### config.mk
export PLATFORM = ihp-sg13g2
export DESIGN_NAME = ipsxe_floating_point_lzc_norm_pipe_v1_0
export DESIGN_NICKNAME = d
export VERILOG_FILES = /design/src/rtl/ipsxe_floating_point_lzc_norm_pipe_v1_0_pkg.sv /design/src/rtl/ipsxe_floating_point_lzc_norm_pipe_v1_0_stage.sv /design/src/rtl/ipsxe_floating_point_lzc_norm_pipe_v1_0.sv
export SDC_FILE = /design/constraint.sdc
export NUM_CORES = 1
export LEC_CHECK = 0
export BUFFER_PORTS_ARGS = -buffer_cell sg13g2_buf_2
export CAP_MARGIN = 20
export CORE_AREA = 18 18 206 209
export CTS_CLUSTER_SIZE = 4
export DETAILED_ROUTE_END_ITERATION = 8
export DIE_AREA = 0 0 224 227
export SLEW_MARGIN = 20
export SYNTH_ARGS = -nofsm -noshare
export SYNTH_HDL_FRONTEND = slang
export SYNTH_SLANG_ARGS = --single-unit
### constraint.sdc
create_clock -name i_clk -period 2.9 [get_ports i_clk]
set_input_delay 0.58 -clock i_clk [delete_from_list [all_inputs] [get_ports i_clk]]
set_output_delay 0.58 -clock i_clk [all_outputs]
set_load 0.02 [all_outputs]
### src/rtl/ipsxe_floating_point_lzc_norm_pipe_v1_0_pkg.sv
// Shared definitions for the pipelined leading-zero/one count and normalise block.
//   lzc_clog2      : ceil(log2(v)), v >= 1
//   lzc_next_pow2  : smallest power of two >= w (at least 2); internal search width
//   lzc_mode_e     : counted-bit polarity selected by i_mode
package ipsxe_floating_point_lzc_norm_pipe_v1_0_pkg;

  typedef enum logic {
    LZC_MODE_ZEROS = 1'b0,
    LZC_MODE_ONES  = 1'b1
  } lzc_mode_e;

  function automatic int unsigned lzc_clog2(input int unsigned v);
    int unsigned r;
    r = 0;
    while ((32'd1 << r) < v) r++;
    return r;
  endfunction

  function automatic int unsigned lzc_next_pow2(input int unsigned w);
    if (w <= 2) return 2;
    return 32'd1 << lzc_clog2(w);
  endfunction

  // Search width for the default 49-bit operand.
  localparam int unsigned LZC_EXT_WIDTH_DEFAULT = lzc_next_pow2(49);

endpackage

### src/rtl/ipsxe_floating_point_lzc_norm_pipe_v1_0_stage.sv
// One binary-halving level of the leading-bit search (purely combinational).
//   i_x / o_x : search vector (counted polarity already mapped to zeros)
//   i_d / o_d : operand being normalised, shifted in lockstep with the search vector
//   i_c / o_c : partial count; this level owns bit CNT_W-1-LEVEL
// If the upper HALF bits of the search vector are all zero, both vectors move
// up by HALF and the level's count bit is set.
module ipsxe_floating_point_lzc_stage_v1_0 #(
  parameter int unsigned WIDTH = 64,
  parameter int unsigned CNT_W = 6,
  parameter int unsigned LEVEL = 0
) (
  input  logic [WIDTH-1:0] i_x,
  input  logic [WIDTH-1:0] i_d,
  input  logic [CNT_W-1:0] i_c,
  output logic [WIDTH-1:0] o_x,
  output logic [WIDTH-1:0] o_d,
  output logic [CNT_W-1:0] o_c
);

  localparam int unsigned HALF = WIDTH >> (LEVEL + 1);
  localparam int unsigned CBIT = CNT_W - 1 - LEVEL;

  logic upper_zero;

  always_comb begin
    upper_zero = ~|i_x[WIDTH-1 -: HALF];
    o_x = i_x;
    o_d = i_d;
    o_c = i_c;
    if (upper_zero) begin
      o_x       = i_x << HALF;
      o_d       = i_d << HALF;
      o_c[CBIT] = 1'b1;
    end
  end

endmodule

### src/rtl/ipsxe_floating_point_lzc_norm_pipe_v1_0.sv
// Pipelined leading-zero / leading-one counter with left normalisation.
//   i_clk, i_rst (sync, active-high), i_aclken (clock enable)
//   i_valid / o_ready  : operand handshake (o_ready is the combinational advance)
//   i_data, i_mode     : operand and counted polarity (0 = zeros, 1 = ones)
//   o_valid / i_ready  : result handshake
//   o_count, o_norm, o_all : leading count, operand << count, operand all counted bits
// The operand is zero-extended at the LSB end to a power-of-two search width and
// the halving levels are spread over PIPE_STAGES register stages; the last stage
// writes the output registers directly.
module ipsxe_floating_point_lzc_norm_pipe_v1_0
  import ipsxe_floating_point_lzc_norm_pipe_v1_0_pkg::*;
#(
  parameter int unsigned DATA_WIDTH  = 49,
  parameter int unsigned PIPE_STAGES = 2,
  parameter int unsigned CNT_WIDTH   = 6
) (
  input  logic                  i_clk,
  input  logic                  i_rst,
  input  logic                  i_aclken,
  input  logic                  i_valid,
  output logic                  o_ready,
  input  logic [DATA_WIDTH-1:0] i_data,
  input  logic                  i_mode,
  output logic                  o_valid,
  input  logic                  i_ready,
  output logic [CNT_WIDTH-1:0]  o_count,
  output logic [DATA_WIDTH-1:0] o_norm,
  output logic                  o_all
);

  localparam int unsigned EXT_W = lzc_next_pow2(DATA_WIDTH);
  localparam int unsigned LVLS  = lzc_clog2(EXT_W);
  localparam int unsigned PAD_W = EXT_W - DATA_WIDTH;
  localparam int unsigned LAST  = PIPE_STAGES - 1;
  localparam int unsigned NREG  = (PIPE_STAGES > 1) ? PIPE_STAGES - 1 : 1;

  if (DATA_WIDTH < 2 || DATA_WIDTH > 128) begin : g_bad_width
    $error("DATA_WIDTH out of range 2..128");
  end
  if (PIPE_STAGES < 1 || PIPE_STAGES > 4) begin : g_bad_stages
    $error("PIPE_STAGES out of range 1..4");
  end
  if (CNT_WIDTH != lzc_clog2(DATA_WIDTH + 1)) begin : g_bad_cnt
    $error("CNT_WIDTH must equal clog2(DATA_WIDTH+1)");
  end

  logic adv;

  // Per-stage combinational input and output of the halving chain.
  logic [EXT_W-1:0] sin_x  [PIPE_STAGES];
  logic [EXT_W-1:0] sin_d  [PIPE_STAGES];
  logic [LVLS-1:0]  sin_c  [PIPE_STAGES];
  logic             sin_v  [PIPE_STAGES];
  logic [EXT_W-1:0] sout_x [PIPE_STAGES];
  logic [EXT_W-1:0] sout_d [PIPE_STAGES];
  logic [LVLS-1:0]  sout_c [PIPE_STAGES];

  // Inter-stage registers (stage r feeds stage r+1).
  logic [EXT_W-1:0] x_q [NREG];
  logic [EXT_W-1:0] x_d [NREG];
  logic [EXT_W-1:0] d_q [NREG];
  logic [EXT_W-1:0] d_d [NREG];
  logic [LVLS-1:0]  c_q [NREG];
  logic [LVLS-1:0]  c_d [NREG];
  logic             v_q [NREG];
  logic             v_d [NREG];

  // Output registers.
  logic                  valid_q, valid_d;
  logic [CNT_WIDTH-1:0]  count_q, count_d;
  logic [DATA_WIDTH-1:0] norm_q,  norm_d;
  logic                  all_q,   all_d;
  logic                  all_n;

  assign adv     = i_aclken && (!valid_q || i_ready);
  assign o_ready = adv && !i_rst;

  assign o_valid = valid_q;
  assign o_count = count_q;
  assign o_norm  = norm_q;
  assign o_all   = all_q;

  // Counted polarity is folded into the search vector by inversion, so every
  // level only ever looks for zeros. Padding sits below the LSB and can only be
  // reached when the whole operand matched, which is caught as o_all.
  always_comb begin
    sin_x[0] = EXT_W'((lzc_mode_e'(i_mode) == LZC_MODE_ONES) ? ~i_data : i_data) << PAD_W;
    sin_d[0] = EXT_W'(i_data) << PAD_W;
    sin_c[0] = '0;
    sin_v[0] = i_valid;
    for (int unsigned s = 1; s < PIPE_STAGES; s++) begin
      sin_x[s] = x_q[s-1];
      sin_d[s] = d_q[s-1];
      sin_c[s] = c_q[s-1];
      sin_v[s] = v_q[s-1];
    end
  end

  for (genvar s = 0; s < PIPE_STAGES; s++) begin : g_stage
    localparam int unsigned LO = (s * LVLS) / PIPE_STAGES;
    localparam int unsigned HI = ((s + 1) * LVLS) / PIPE_STAGES;
    localparam int unsigned NL = HI - LO;

    logic [EXT_W-1:0] cx [NL+1];
    logic [EXT_W-1:0] cd [NL+1];
    logic [LVLS-1:0]  cc [NL+1];

    assign cx[0] = sin_x[s];
    assign cd[0] = sin_d[s];
    assign cc[0] = sin_c[s];

    for (genvar k = 0; k < NL; k++) begin : g_lvl
      ipsxe_floating_point_lzc_stage_v1_0 #(
        .WIDTH (EXT_W),
        .CNT_W (LVLS),
        .LEVEL (LO + k)
      ) u_lvl (
        .i_x (cx[k]),
        .i_d (cd[k]),
        .i_c (cc[k]),
        .o_x (cx[k+1]),
        .o_d (cd[k+1]),
        .o_c (cc[k+1])
      );
    end

    assign sout_x[s] = cx[NL];
    assign sout_d[s] = cd[NL];
    assign sout_c[s] = cc[NL];
  end

  always_comb begin
    x_d = x_q;
    d_d = d_q;
    c_d = c_q;
    v_d = v_q;
    for (int unsigned r = 0; r + 1 < PIPE_STAGES; r++) begin
      if (adv) begin
        x_d[r] = sout_x[r];
        d_d[r] = sout_d[r];
        c_d[r] = sout_c[r];
        v_d[r] = sin_v[r];
      end
    end
  end

  // After the full search a surviving 1 always lands in the MSB; if it did not,
  // the operand held no bit of the opposite polarity.
  always_comb begin
    all_n   = ~sout_x[LAST][EXT_W-1];
    valid_d = adv ? sin_v[LAST] : valid_q;
    count_d = count_q;
    norm_d  = norm_q;
    all_d   = all_q;
    if (adv && sin_v[LAST]) begin
      all_d   = all_n;
      count_d = all_n ? CNT_WIDTH'(DATA_WIDTH) : CNT_WIDTH'(sout_c[LAST]);
      norm_d  = all_n ? '0 : sout_d[LAST][EXT_W-1 -: DATA_WIDTH];
    end
  end

  always_ff @(posedge i_clk) begin
    if (i_rst) begin
      valid_q <= 1'b0;
      count_q <= '0;
      norm_q  <= '0;
      all_q   <= 1'b0;
      v_q     <= '{default: 1'b0};
    end else begin
      valid_q <= valid_d;
      count_q <= count_d;
      norm_q  <= norm_d;
      all_q   <= all_d;
      v_q     <= v_d;
    end
  end

  always_ff @(posedge i_clk) begin
    x_q <= x_d;
    d_q <= d_d;
    c_q <= c_d;
  end

endmodule
==> metrics.md <==
| Metric | Value |
|---|---|
| Period minus WS final | `2400 ps` |
| Complex-gate fraction of the synthesized area | `15.3%` |
| Grt total ovfl | `0` |
| Routed len/inst | `28.7 um` |
| Synth top area cells | `dfrbpq_1 (37%), mux2_1 (20%), a22oi_1 (7.5%)` |
| Commonest non-fill, non-tap cell in the layout | `mux2_1` |
| Setup CP Type | `primary input to flip-flop` |
| Worst EP required | `3130 ps` |
| CP max stage delay | `230 ps` |
| Max clock buf depth | `3` |
| Post-DRT Antenna Nets | `0` |
| Tot GR Track Use | `9.61%` |
| Initial DRC Count | `555` |
| Tot Pwr | `5.45 mW` |
| Antenna violations before repair | `0` |
| Synth cell types | `36` |
| CTS tree | `done` |
| DR vias/cell | `6.21` |
| Core area | `35500 um^2` |
| Cell family with most CP delay | `buffers and inverters` |
| First-pass GRT wire length | `56.4 mm` |
| Max cap viols | `0` |
| Max-fanout violation count | `1` |
| Post-Syn Area | `15700 um^2` |
| Flop2flop setup slack | `560 ps` |
| Most Used Layer, Global Route | `Metal2` |
| Slew Limit Fails | `0` |
| Worst setup SP type | `primary input` |
| Rel. slew slack | `75.6%` |
| PostCTS Resize Cnt | `0` |
| Clk Tree Root Cell | `buf_8` |
| Layout area overhead | `21.2%` |
| Worst slew pin tran | `612 ps` |
| Clock Sinks | `118` |
| Status | `finished with violations` |
| CTS H-Tree Depth | `5` |
| Fin nets | `1347` |
| Pwr Density | `286 nW/um^2` |
| Metal4 usage | `0.200%` |
| TritonCTS Buffers | `49` |
| CP arrival | `2630 ps` |
| Critical Path, Cell by Cell | `buf_2 > buf_1 > nor3_1 > a22oi_1 > nor4_1 > nand3_1 > a21oi_2 > buf_1 > buf_1 > buf_1 > nor2_1 > o21ai_1 > or2_1 > nand3_1` |
| Die ar. | `50800 um^2` |
| Worst skew pair latency | `370 ps` |
| Detailed Routing Iterations Pass 1 | `5` |
| Cell repeated most along the worst path | `buf_1` |
| Vias in the first global route | `8220` |
| Die height | `227 um` |
| Die Wd | `224 um` |
| Final number of setup-violating endpoints | `0` |
| Clock Skews | `16.1 ps` |
| Peak VDD IR | `0.0161 V` |
| Initial Utilization | `44.3%` |
| Synth area leader | `dfrbpq_1` |
| TNS Setup | `0 ps` |
| Yosys Warn Count | `1` |
| Main combinational cell family by area after synthesis | `multiplexers` |
| Reg clk slew, reported paths | `20 ps` |
| WP buf/inv | `5` |
| Yosys top cell area share | `36.8%` |
| Max Clk Rate | `417 MHz` |
| Share of cells above drive strength 1 | `13.7%` |
| Worst-path maximum fanout | `8` |
| Post-synthesis simple-gate area fraction | `17.2%` |
| Final WL | `37.3 mm` |
| Dpl cells | `1241` |
| Synth Flop Type | `dfrbpq_1` |
| CP max stage cell | `nand3_1` |
| Syn Inst Count | `1012` |
| Worst min path class | `flip-flop to flip-flop` |
| Avg Cell Area, Syn | `15.5 um^2` |
| Port buffer count | `112` |
| Post-CTS setup buffer count | `0` |
| Cell Rows | `50` |
| Final Non-Filler Cells | `1300` |
| Flops & latches, synth | `118` |
| Num tapcells | `0` |
| Mux share of post-synthesis cell area | `21.9%` |
| XOR/XNOR Fraction of Synth Area | `1.48%` |
| Post-route cell area | `19100 um^2` |
| GR Metal2 Demand/Resource | `23.3%` |
| Failing checks | `max-fanout violations` |
| Endpoints failing hold | `0` |
| DPL Wire Length | `29.8 mm` |
| Commonest cells after routing, fill and taps aside | `mux2_1 (173), nor2_1 (118), dfrbpq_1 (118), tiehi (118), buf_2 (116)` |
| Cts hold-fix bufs | `0` |
| DRC viols | `0` |
| # IOs | `113` |
| Largest net degree at the start of global routing | `17` |
| CP endpoint kind | `flip-flop` |
| DR vias | `8067` |
| Register area share after synthesis | `36.8%` |
| Global placer's final weighted congestion | `0.569` |
| Final period util | `82.7%` |
| Grt Metal3 use | `15.8%` |
| RSZ-0062 raised after global routing | `false` |
| Total leakage power | `1130 nW` |
| N_diodes | `0` |
| Post-DP Area | `17500 um^2` |
## worst min-delay path: stages (launching register included)
cell      delay [ps]
dfrbpq_1         170
nand2_1           40
o21ai_1           40
## layout make-up
cell class                      count  area (um^2)
Timing Repair Buffer              230         1920
Multi-Input combinational cell    747         8800
Tie cell                          118          856
Clock buffer                       49         1500
Clock inverter                     10         54.4
Sequential cell                   118         5780
Inverter                           28          154
Fill cell                        2036        16400
## report_power, final
| group | internal [mW] | total [mW] | switching (mW) |
|---|---|---|---|
| Sequential | 2.32 | 2.39 | 0.0663 |
| Clock | 1.64 | 2.29 | 0.645 |
| Combinational | 0.386 | 0.773 | 0.386 |
## state kept, by name, indices dropped and copies added (netlist names)
signal   flops
o_norm      49
o_all        1
o_count      6
d_q         49
c_q          3
v_q          1
o_valid      1
x_q          8
## logic make-up after synthesis
family	after synthesis
AO/OA/AOI/OAI	233
XOR/XNOR	16
buffers and inverters	146
flip-flops	118
multiplexers	181
other	1
AND/OR/NAND/NOR	317
## path summary, 6_finish.rpt
path,start,to,cells after the start
worst max-delay path,i_mode,d_q[43]$_DFFE_PP_,14
worst min register to register,c_q[5]$_DFFE_PP_,c_q[5]$_DFFE_PP_,2
worst max register to register,x_q[62]$_DFFE_PP_,o_norm[10]$_SDFFE_PP0P_,10
worst min-delay path,c_q[5]$_DFFE_PP_,c_q[5]$_DFFE_PP_,2
## metal layers
layer / wire, um / share of wire [%]
Metal4: 1740 / 4.7
Metal3: 17300 / 46
Metal5: 3 / 0.0081
Metal2: 18300 / 49
## per-stage QoR
| stage | worst slack [ps] | utilization [%] | hold slack (ps) |
|---|---|---|---|
| final | 503 | 53.7 | 281 |
| after global routing | 317 | 53.7 | 291 |
| after CTS | 554 | 53.7 | 284 |
| after detailed placement | 181 | 49.4 | 278 |
| after global placement | 213 | 49.4 | 275 |
| after floorplan | 562 | - | 263 |
## synthesized netlist by cell type, types with 6 or more instances
master,n
mux2_1,173
dfrbpq_1,118
nor2_1,118
a22oi_1,108
buf_1,91
o21ai_1,76
nand2_1,54
and2_1,53
inv_1,27
a21oi_1,24
nor3_1,21
a21o_1,18
buf_2,18
nand3_1,14
xor2_1,14
and3_1,13
mux4_1,8
nand2b_1,8
or2_1,8
nor2b_1,6
Note: power is estimated with default switching activity, not from simulation.
